<file path="src/rtl/alu_result_buffer.sv">
// Execute-stage result buffer: captures ALU result/carry/overflow/rd, derives NZCV,
// and hands entries to writeback through a 2-entry valid/ready FIFO with synchronous flush.
module alu_result_buffer #(
    parameter int N     = 4,
    parameter int REG_W = 4
) (
    input  logic             clk,
    input  logic             rst_n,
    input  logic             flush,
    input  logic             in_valid,
    output logic             in_ready,
    input  logic [N-1:0]     in_result,
    input  logic             in_carry,
    input  logic             in_overflow,
    input  logic [REG_W-1:0] in_rd,
    output logic             out_valid,
    input  logic             out_ready,
    output logic [N-1:0]     out_result,
    output logic [3:0]       out_flags,
    output logic [REG_W-1:0] out_rd
);

    typedef struct packed {
        logic [N-1:0]     result;
        logic [3:0]       flags;
        logic [REG_W-1:0] rd;
    } entry_t;

    entry_t     slot [2];
    entry_t     in_ent;
    logic [1:0] count;
    logic       head;
    logic       tail;
    logic       push;
    logic       pop;

    always_comb begin
        in_ent.result = in_result;
        in_ent.flags  = {in_result[N-1], (in_result == '0), in_carry, in_overflow};
        in_ent.rd     = in_rd;
    end

    // Handshake readiness depends only on registered count, so no in->out comb path.
    assign in_ready  = (count != 2'd2);
    assign out_valid = (count != 2'd0);
    assign push      = in_valid & in_ready & ~flush;
    assign pop       = out_valid & out_ready;

    always_ff @(posedge clk or negedge rst_n) begin
        if (!rst_n) begin
            count   <= 2'd0;
            head    <= 1'b0;
            tail    <= 1'b0;
            slot[0] <= '0;
            slot[1] <= '0;
        end else if (flush) begin
            // Slot contents stay; only the valid accounting is killed.
            count <= 2'd0;
            head  <= 1'b0;
            tail  <= 1'b0;
        end else begin
            if (push) begin
                slot[tail] <= in_ent;
                tail       <= ~tail;
            end
            if (pop)
                head <= ~head;
            case ({push, pop})
                2'b10:   count <= count + 2'd1;
                2'b01:   count <= count - 2'd1;
                default: count <= count;
            endcase
        end
    end

    assign out_result = slot[head].result;
    assign out_flags  = slot[head].flags;
    assign out_rd     = slot[head].rd;

endmodule

</file>
<file path="config.mk">
export PLATFORM = ihp-sg13g2
export DESIGN_NAME = alu_result_buffer
export DESIGN_NICKNAME = d
export VERILOG_FILES = /design/src/rtl/alu_result_buffer.sv
export SDC_FILE = /design/constraint.sdc
export NUM_CORES = 1
export LEC_CHECK = 0
export ABC_AREA = 1
export BUFFER_PORTS_ARGS = -buffer_cell sg13g2_buf_2
export CORE_AREA = 24 24 91 94
export DETAILED_ROUTE_END_ITERATION = 6
export DIE_AREA = 0 0 115 118
export PLACE_DENSITY = 0.88
export SLEW_MARGIN = 30
export SYNTH_ARGS = -nofsm -noshare
export SYNTH_HDL_FRONTEND = slang
export SYNTH_SLANG_ARGS = --single-unit
export TNS_END_PERCENT = 20
</file>
<file path="constraint.sdc">
create_clock -name clk -period 0.95 [get_ports clk]
set_input_delay 0.095 -clock clk [delete_from_list [all_inputs] [get_ports clk]]
set_output_delay 0.095 -clock clk [all_outputs]
set_load 0.02 [all_outputs]
</file>
==> flow_metrics.env, run 1 <==
export IMPL_viasPerCell=5.724
export IMPL_timing_rr_start="count[0]"
export IMPL_timing_fmax_mhz=1080
export IMPL_port_buffers=28
export IMPL_core_mm2=0.004287
export IMPL_wl_metal3_um=1782
export IMPL_status="complete, no violations"
export IMPL_max_stage_delay_ns=0.22
export IMPL_grt_pass1_vias=1074
export IMPL_post_place_ws_ns=0.01785
export IMPL_die_w_um=115
export IMPL_min_to="slot[12]"
export IMPL_die_h_um=118
export IMPL_clk_pin_slew_ns=0.07
export IMPL_placed_area_mm2=0.002576
export IMPL_worstPathArrival_ns=0.99
export IMPL_initial_core_util_pct=53.79
export IMPL_n_tap_cell=0
export IMPL_worstReg2RegEnd="slot[13]"
export IMPL_slew_violations=0
export IMPL_insertion_delay_ns=0.20
export IMPL_rsz0062_at_grt="yes"
export IMPL_drc=0
export IMPL_synth_seq_cells=26
export IMPL_utilization_pct=63.52
export IMPL_switchingPower_mw=0.8487
export IMPL_grt_antenna_before_repair=0
export IMPL_power_frac_comb_pct=27.8
export IMPL_worst_setup_path_start_kind="flip-flop"
export IMPL_drive_gt1_share_pct=29.83
export IMPL_diodes=0
export IMPL_wl_metal4_um=80
export IMPL_fin_crit_ns=0.9263
export IMPL_p_int_mw=2.533
export IMPL_numCtsBuffers=5
export IMPL_fp_row_count=17
export IMPL_synthDistinctLibCells=20
export IMPL_cts_sinks=26
export IMPL_pwr_density_cell_mw_per_mm2=1242
export IMPL_setup_violations_final=0
export IMPL_maxSlewHeadroom_pct=90.27
export IMPL_multi_input_area_um2=811.0
export IMPL_dr_first_iter_drc_count=107
export IMPL_slowest_stage="dfrbpq_2"
export IMPL_grt_ovfl_total=0
export IMPL_hpwl_um=3541
export IMPL_grt_usage_pct=4.568
export IMPL_hold_path_class="in -> reg"
export IMPL_setup_slack_ns=0.02366
export IMPL_r2r_cells=6
export IMPL_hold_violations=0
export IMPL_grt_pass1_wl_um=6674
export IMPL_grt_max_degree=9
export IMPL_metal2_length_um=2501
export IMPL_via_count=1036
export IMPL_drv_cap=0
export IMPL_area_growth_pct=18.10
export IMPL_syn_num_nets=147
export IMPL_switching_share_pct=25.10
export IMPL_routedWlPerCell_um=24.14
export IMPL_instances_no_fill=181
export IMPL_post_route_period_util_pct=97.51
export IMPL_highest_layer="Metal5"
export IMPL_rrSetupSlack_ns=0.02
export IMPL_ir_worst_vdd_v=0.007290
export IMPL_drv_fanout=0
export IMPL_pwr_share_clk_pct=9.6
export IMPL_final_setup_tns_ns=0
export IMPL_cts_tree="built"
export IMPL_seq_area_frac_synth_pct=55.23
export IMPL_total_power_mw=3.382
export IMPL_placed_cells=169
export IMPL_place_gp_congestion=0.4889
export IMPL_dieArea_mm2=0.01357
export IMPL_totalWireLength_um=4370
export IMPL_yosys_warnings=1
export IMPL_fill_cells=221
export IMPL_clk_path_buf_depth=2
export IMPL_required_ns=1.02
export IMPL_synthCells=132
export IMPL_final_area_mm2=0.002723
export IMPL_min_from="in_rd[0]"
export IMPL_finClkSkew_ns=0.005936
export IMPL_crit_chain="inv_4, a21oi_2, nand3b_1, buf_4, buf_1, o21ai_1"
export IMPL_fin_nets=196
export IMPL_crit_path_max_fanout=8
export IMPL_p_leak_nw=114.7
export IMPL_endpoint_kind="flip-flop"
export IMPL_tightestPinTransition_ns=0.2439
export IMPL_io_pins=29
export IMPL_syn_avg_cell_area_um2=17.47
export IMPL_syn_area_mm2=0.002306
export IMPL_hold_depth=3
export IMPL_drtPass1Iterations=4
export IMPL_holdWs_ns=0.07839
export IMPL_critPathKind="reg -> reg"
export IMPL_cts_max_level=2
export IMPL_seqCellArea_mm2=0.001279
export IMPL_cts_root_buf="buf_2"
export IMPL_pwr_share_seq_pct=62.6
export IMPL_ant_nets=0
[flip-flops by register name, indices dropped and copies added, names as in the netlist]
signal,flops
slot,22
count,2
head,1
tail,1
[layout by cell type (no fill, tap or decap), types with 4 or more instances in the layout]
master | Yosys | routed
buf_1 | 2 | 12
buf_2 | 0 | 37
buf_4 | 2 | 4
dfrbpq_1 | 26 | 23
inv_1 | 14 | 16
mux2_1 | 10 | 10
nand2_1 | 32 | 30
o21ai_1 | 22 | 22
[Yosys cell counts, drive strengths merged]
cell type	n	area, um^2
inv	16	94.35
nand2	33	243.1
nor4	1	10.89
buf	8	137.9
nand3b	1	12.70
o21ai	22	199.6
xor2	1	14.52
nor2b	1	9.072
a21oi	5	56.25
nand4	3	32.66
dfrbpq	26	1274
nand3	2	18.14
nor2	3	21.77
mux2	10	181.4
[per-layer routing]
layer   up-vias  track usage, %
Metal4        2               0
Metal2      457           11.74
Metal1      548               -
Metal5        -               0
Metal3       29           6.984
[power groups by stage]
| stage | registers (mW) | clock network (mW) | logic (mW) |
|---|---|---|---|
| global placement | 2.13 | 0 | 0.854 |
| detailed placement | 2.15 | 0 | 0.894 |
| global route | 2.14 | 0.379 | 1.04 |
| CTS | 2.11 | 0.339 | 0.928 |
| floorplan | 2.11 | 0 | 0.586 |
| finish | 2.12 | 0.326 | 0.940 |
[worst max-delay path by stage]
stage               depth (start not counted)       endpoint  slack (ns)  startpoint
floorplan                                   3  out_result[3]        0.05        head
finish                                      6       slot[13]        0.02    count[0]
global route                                6       slot[13]       -0.07    count[0]
global placement                            7       count[0]        0.09    count[0]
CTS                                         8       count[0]      -0.005    count[0]
detailed placement                          8       count[1]        0.02    count[0]
[area by class of cell]
class	instances	area share, %
flip-flops and latches	26	46.97
multi-input cells	82	29.78
inverters	16	3.464
clock buffers	5	1.666
clock inverters	2	0.3997
repair buffers	50	17.72
[worst max-delay path, delay by kind of cell (launching register included)]
kind | cells | cell delay, ns
compound gates | 2 | 0.18
flops | 1 | 0.22
simple gates | 1 | 0.12
buf+inv | 3 | 0.26
[cells by family after synthesis]
logic type	synth area share, %
flip-flops	55.23
AO/OA/AOI/OAI	11.09
buffers and inverters	10.07
XOR/XNOR	0.6294
AND/OR/NAND/NOR	15.11
multiplexers	7.868
[what timing repair did]
item / CTS / global route
hold buffers: 0 / 0
pin swaps: 0 / 5
resized for setup: 2 / 11
setup endpoints to repair: 12 / 27
hold endpoints to repair: 0 / 0
setup buffers: 1 / 4
No activity file was read; power rests on OpenSTA's default activity.
==> run 2: changes to the inputs <==
==> constraint.sdc (replaced) <==
create_clock -name clk -period 0.95 [get_ports clk]
set_input_delay 0 -clock clk [delete_from_list [all_inputs] [get_ports clk]]
set_output_delay 0 -clock clk [all_outputs]
set_load 0.02 [all_outputs]
==> run 2 against run 1 <==
The flow now finishes with violations (negative setup slack). Sequential share of layout area is 2.9 points lower. Clock skew increased by 0.0011 ns. Clock-buffer cell count unchanged. First-iteration DRC count is 20% lower. Register-to-register slack got worse by 0.03 ns. Setup slack got worse by 0.030 ns. Power rose by 1.5%. Critical path depth did not move. Via count up 8.7%.
==> flow_metrics.env, run 2 (synthesis gave the netlist of run 1 again) <==
export IMPL_post_route_period_util_pct=100.6
export IMPL_grt_pass1_vias=1054
export IMPL_final_cell_mix="buf_2, nand2_1, dfrbpq_1, o21ai_1, inv_1"
export IMPL_core_mm2=0.004287
export IMPL_die_w_um=115
export IMPL_die_h_um=118
export IMPL_ir_worst_vdd_v=0.01092
export IMPL_cts_root_buf="buf_2"
export IMPL_violations="negative setup slack"
export IMPL_ant_nets=0
export IMPL_via_count=1126
export IMPL_largest_register_ffs=22
export IMPL_io_pins=29
export IMPL_initial_core_util_pct=53.79
export IMPL_status="finished, violations left"
export IMPL_fp_row_count=17
export IMPL_required_ns=1.02
export IMPL_reg_top3="slot (22), count (2)"
export IMPL_fin_nets=208
export IMPL_numCtsBuffers=5
export IMPL_worstPathArrival_ns=1.03
export IMPL_n_tap_cell=0
export IMPL_tightestPinTransition_ns=0.2512
export IMPL_place_gp_congestion=0.4949
export IMPL_hold_path_class="in -> reg"
export IMPL_drv_fanout=0
export IMPL_final_setup_tns_ns=-0.005997
export IMPL_diodes=0
export IMPL_drtPass1Iterations=4
export IMPL_grt_pass1_wl_um=6768
export IMPL_area_growth_pct=25.81
export IMPL_endpoint_kind="flip-flop"
export IMPL_wl_metal3_um=1815
export IMPL_hold_violations=0
export IMPL_setup_slack_ns=-0.005997
export IMPL_setup_violations_final=1
export IMPL_worst_setup_path_start_kind="flip-flop"
export IMPL_grt_antenna_before_repair=0
export IMPL_timing_fmax_mhz=1046
export IMPL_routedWlPerCell_um=24.90
export IMPL_crit_path_max_fanout=8
export IMPL_port_buffers=28
export IMPL_viasPerCell=5.834
export IMPL_totalWireLength_um=4806
export IMPL_p_leak_nw=109.2
export IMPL_metal2_length_um=2833
export IMPL_dr_first_iter_drc_count=86
export IMPL_maxSlewHeadroom_pct=89.98
export IMPL_wl_metal4_um=158
export IMPL_regMostFlops="slot"
export IMPL_clk_path_buf_depth=2
export IMPL_hpwl_um=3466
export IMPL_grt_usage_pct=4.598
export IMPL_clk_pin_slew_ns=0.08
export IMPL_slew_violations=0
export IMPL_post_place_ws_ns=0.02139
export IMPL_cts_tree="built"
export IMPL_fin_crit_ns=0.9560
export IMPL_pwr_density_cell_mw_per_mm2=1183
export IMPL_cts_sinks=26
export IMPL_finClkSkew_ns=0.007054
export IMPL_rsz0062_at_grt="yes"
export IMPL_grt_max_degree=9
export IMPL_dieArea_mm2=0.01357
export IMPL_drc=0
export IMPL_grt_ovfl_total=0
export IMPL_final_common_cell="buf_2"
export IMPL_cts_max_level=2
export IMPL_drive_gt1_share_pct=29.02
export IMPL_critPathKind="reg -> reg"
export IMPL_insertion_delay_ns=0.20
export IMPL_drv_cap=0
==> run 2: changes by cell type in the layout (fill, tap and decap cells not counted), sizes merged <==
cell	previous run	this run
dlygate4sd3	0	10
buf	55	57
==> run 2: report_power, final <==
part	switching [mW]	internal, mW	total [mW]
clock network	0.215	0.112	0.327
logic	0.520	0.452	0.972
registers	0.150	1.98	2.13
==> run 2: worst paths after layout <==
kind	from	slack [ns]	depth (start not counted)	to
worst max-delay path	count[0]	-0.006	6	slot[17]
worst min-delay path	in_result[2]	0.02	3	slot[10]
worst max register to register	count[0]	-0.006	6	slot[17]
worst min register to register	slot[6]	0.30	2	slot[6]
max in group asynchronous	rst_n	0.60	2	slot[0]
min in group asynchronous	rst_n	0.04	1	slot[11]
==> run 2: per-stage QoR <==
step / cell area (um^2) / instances / hold WS [ns] / util, % / total power, mW
6_report: 2901 / 193 / 0.01600 / 67.67 / 3.432
5_1_grt: 2901 / 193 / 0.02024 / 67.67 / 3.584
4_1_cts: 2776 / 185 / 0.001373 / 64.75 / 3.355
3_5_place_dp: 2555 / 168 / 0.1999 / 59.59 / 3.023
3_3_place_gp: 2555 / 168 / 0.1942 / 59.59 / 2.967
2_1_floorplan: 2306 / 132 / 0.09701 / - / 2.694
==> run 2: what timing repair did <==
action | 4_1_cts | 5_1_grt
setup endpoints to repair | 5 | 25
endpoints found under the hold margin | 17 | 0
resized for setup | 1 | 17
hold buffers | 10 | 0
setup buffers | 0 | 8
pin swaps | 0 | 3
==> run 2: critical path: stages (launching register included) <==
cell and delay, ns:
dfrbpq_2 0.21, inv_4 0.03, a21oi_2 0.10, nand3b_1 0.15, buf_4 0.13, buf_4 0.10, o21ai_1 0.10
==> run 2: layout make-up <==
type / count / area, um^2
clock buffer: 5 / 45.36
clock inverter: 2 / 10.89
fill: 197 / 1386
inverter: 16 / 94.35
multi-input combinational: 82 / 814.7
sequential: 26 / 1279
timing repair buffer: 62 / 656.8
==> run 2: routing by layer <==
layer	vias to the layer above	GRT usage [%]	share of wire, %
Metal5	-	0	0
Metal4	0	0	3.3
Metal3	35	6.241	38
Metal2	522	12.80	59
Metal1	569	-	-
==> run 3: changes to the inputs <==
--- a/config.mk
+++ b/config.mk
@@ -7,10 +7,11 @@
 export LEC_CHECK = 0
 export ABC_AREA = 1
 export BUFFER_PORTS_ARGS = -buffer_cell sg13g2_buf_2
-export CORE_AREA = 24 24 91 94
+export CORE_AREA = 24 24 93 96
+export CTS_BUF_LIST = sg13g2_buf_4 sg13g2_buf_8
 export DETAILED_ROUTE_END_ITERATION = 6
-export DIE_AREA = 0 0 115 118
-export PLACE_DENSITY = 0.88
+export DIE_AREA = 0 0 117 120
+export PLACE_DENSITY = 0.84
 export SLEW_MARGIN = 30
 export SYNTH_ARGS = -nofsm -noshare
 export SYNTH_HDL_FRONTEND = slang
==> constraint.sdc (replaced) <==
create_clock -name clk -period 1.01 [get_ports clk]
set_input_delay 0 -clock clk [delete_from_list [all_inputs] [get_ports clk]]
set_output_delay 0 -clock clk [all_outputs]
set_load 0.02 [all_outputs]
==> run 3 against run 2 <==
Die area up 3.5%. Sequential share of layout area is 3.2 points higher. Final cell count fell by 8.3%. Clock power is 19% higher. The flow now finishes without violations. Flip-flop and latch count did not move. Sequential power down 6%. Clock-buffer cell count is the same. Critical path depth shrank 2. Utilization down 9.9 points. Non-clock buffer count is 16 lower. Wire length decreased by 10%. Combinational power fell by 15%.
==> flow_metrics.env, run 3 (synthesis gave the netlist of run 1 again) <==
export IMPL_drv_fanout=0
export IMPL_hold_path_class="in -> reg"
export IMPL_maxSlewHeadroom_pct=91.03
export IMPL_area_growth_pct=17.07
export IMPL_use_metal4_pct=0
export IMPL_p_leak_nw=140.8
export IMPL_tightestPinTransition_ns=0.2248
export IMPL_grt_usage_pct=4.451
export IMPL_cts_sinks=26
export IMPL_grt_pass1_vias=1026
export IMPL_fin_crit_ns=0.9666
export IMPL_endpoint_kind="flip-flop"
export IMPL_timing_fmax_mhz=1035
export IMPL_final_common_cell="nand2_1"
export IMPL_holdWs_ns=0.002533
export IMPL_slew_violations=0
export IMPL_largest_register_ffs=22
export IMPL_finClkSkew_ns=0.001544
export IMPL_place_gp_congestion=0.5155
export IMPL_totalWireLength_um=4310
export IMPL_ir_worst_vdd_v=0.004164
export IMPL_gr_usage_metal3_pct=6.132
export IMPL_total_power_mw=3.222
export IMPL_setup_slack_ns=0.04339
export IMPL_rsz0062_at_grt="yes"
export IMPL_instances_no_fill=177
export IMPL_clk_pin_slew_ns=0.04
export IMPL_initial_core_util_pct=49.38
export IMPL_post_place_ws_ns=0.01497
export IMPL_via_count=1031
export IMPL_dieArea_mm2=0.01404
export IMPL_port_buffers=28
export IMPL_grt_pass1_wl_um=6710
export IMPL_crit_chain="a21oi_2, nand3_1, buf_2, o21ai_1"
export IMPL_routedWlPerCell_um=24.35
export IMPL_ant_nets=0
export IMPL_pwr_density_cell_mw_per_mm2=1193
export IMPL_drive_gt1_share_pct=24.86
export IMPL_reg_top3="slot (22), count (2)"
export IMPL_placed_cells=166
export IMPL_final_cell_mix="nand2_1, buf_2, dfrbpq_1, o21ai_1, inv_1"
export IMPL_postCtsSetupBuffers=0
export IMPL_diodes=0
export IMPL_final_area_mm2=0.002700
export IMPL_critPathKind="reg -> reg"
export IMPL_worst_setup_path_start_kind="flip-flop"
export IMPL_grt_ovfl_total=0
export IMPL_viasPerCell=5.825
export IMPL_slowest_stage="dfrbpq_2"
export IMPL_grtUsagemetal2_pct=12.56
export IMPL_cts_root_buf="buf_4"
export IMPL_grt_busiest_layer="Metal2"
export IMPL_drv_cap=0
export IMPL_regMostFlops="slot"
export IMPL_fin_nets=192
export IMPL_drc=0
export IMPL_fp_row_count=18
export IMPL_n_tap_cell=0
export IMPL_worstPathArrival_ns=1.03
export IMPL_post_route_period_util_pct=95.70
export IMPL_drtPass1Iterations=4
export IMPL_cts_tree="built"
export IMPL_core_mm2=0.004670
export IMPL_required_ns=1.07
export IMPL_placed_area_mm2=0.002542
export IMPL_die_w_um=117
export IMPL_numCtsBuffers=5
export IMPL_die_h_um=120
export IMPL_setup_violations_final=0
export IMPL_grt_antenna_before_repair=0
export IMPL_hpwl_um=3465
export IMPL_hold_violations=0
export IMPL_cts_max_level=2
export IMPL_clk_path_buf_depth=2
export IMPL_grt_max_degree=9
export IMPL_fill_cells=245
export IMPL_max_stage_delay_ns=0.22
export IMPL_io_pins=29
export IMPL_dr_first_iter_drc_count=120
export IMPL_status="complete, no violations"
export IMPL_crit_path_max_fanout=8
export IMPL_insertion_delay_ns=0.19
==> run 3: layout make-up <==
| class | count | area (um^2) | share of cell area [%] |
|---|---|---|---|
| Multi-Input combinational cell | 82 | 803.8 | 29.77 |
| Sequential cell | 26 | 1277 | 47.31 |
| Clock buffer | 5 | 72.58 | 2.688 |
| Inverter | 16 | 94.35 | 3.495 |
| Clock inverter | 2 | 10.89 | 0.4032 |
| Timing Repair Buffer | 46 | 440.9 | 16.33 |
==> run 3: metrics by stage <==
step | TNS, ns | util [%]
global route | -0.03424 | 57.81
global placement | 0 | 54.43
finish | 0 | 57.81
CTS | 0 | 57.61
floorplan | 0 | -
detailed placement | 0 | 54.43
==> run 3: worst max-delay path: cells and delay by family (launching register included) <==
family	cells	cell delay [ns]
and+or+nand+nor	1	0.22
AOI/OAI and AO/OA	2	0.22
buffers and inverters	1	0.18
DFF	1	0.22
==> run 3: timing repair <==
item,CTS,global route
setup endpoints to repair,0,17
hold buffers,4,0
resized for setup,0,4
hold endpoints to repair,5,0
==> run 3: path summary, 6_finish.rpt <==
| path | from | to | slack (ns) | cells after the start |
|---|---|---|---|---|
| setup reg to reg | count[1] | slot[4] | 0.04 | 4 |
| max in group asynchronous | rst_n | slot[12] | 0.68 | 2 |
| setup / recovery | count[1] | slot[4] | 0.04 | 4 |
| hold reg to reg | slot[9] | slot[9] | 0.29 | 2 |
| hold / removal | in_rd[1] | slot[13] | 0.003 | 3 |
| min in group asynchronous | rst_n | slot[17] | 0.04 | 1 |
==> run 3: power breakdown <==
group | internal (mW) | total, mW | switching, mW
clock | 0.189 | 0.390 | 0.201
sequential | 1.87 | 2.01 | 0.135
combinational | 0.375 | 0.822 | 0.446
==> run 3: routing by layer <==
metal	vias up	routed length, um
Metal2	456	2399
Metal4	0	258
Metal5	-	0
Metal1	539	-
Metal3	36	1652
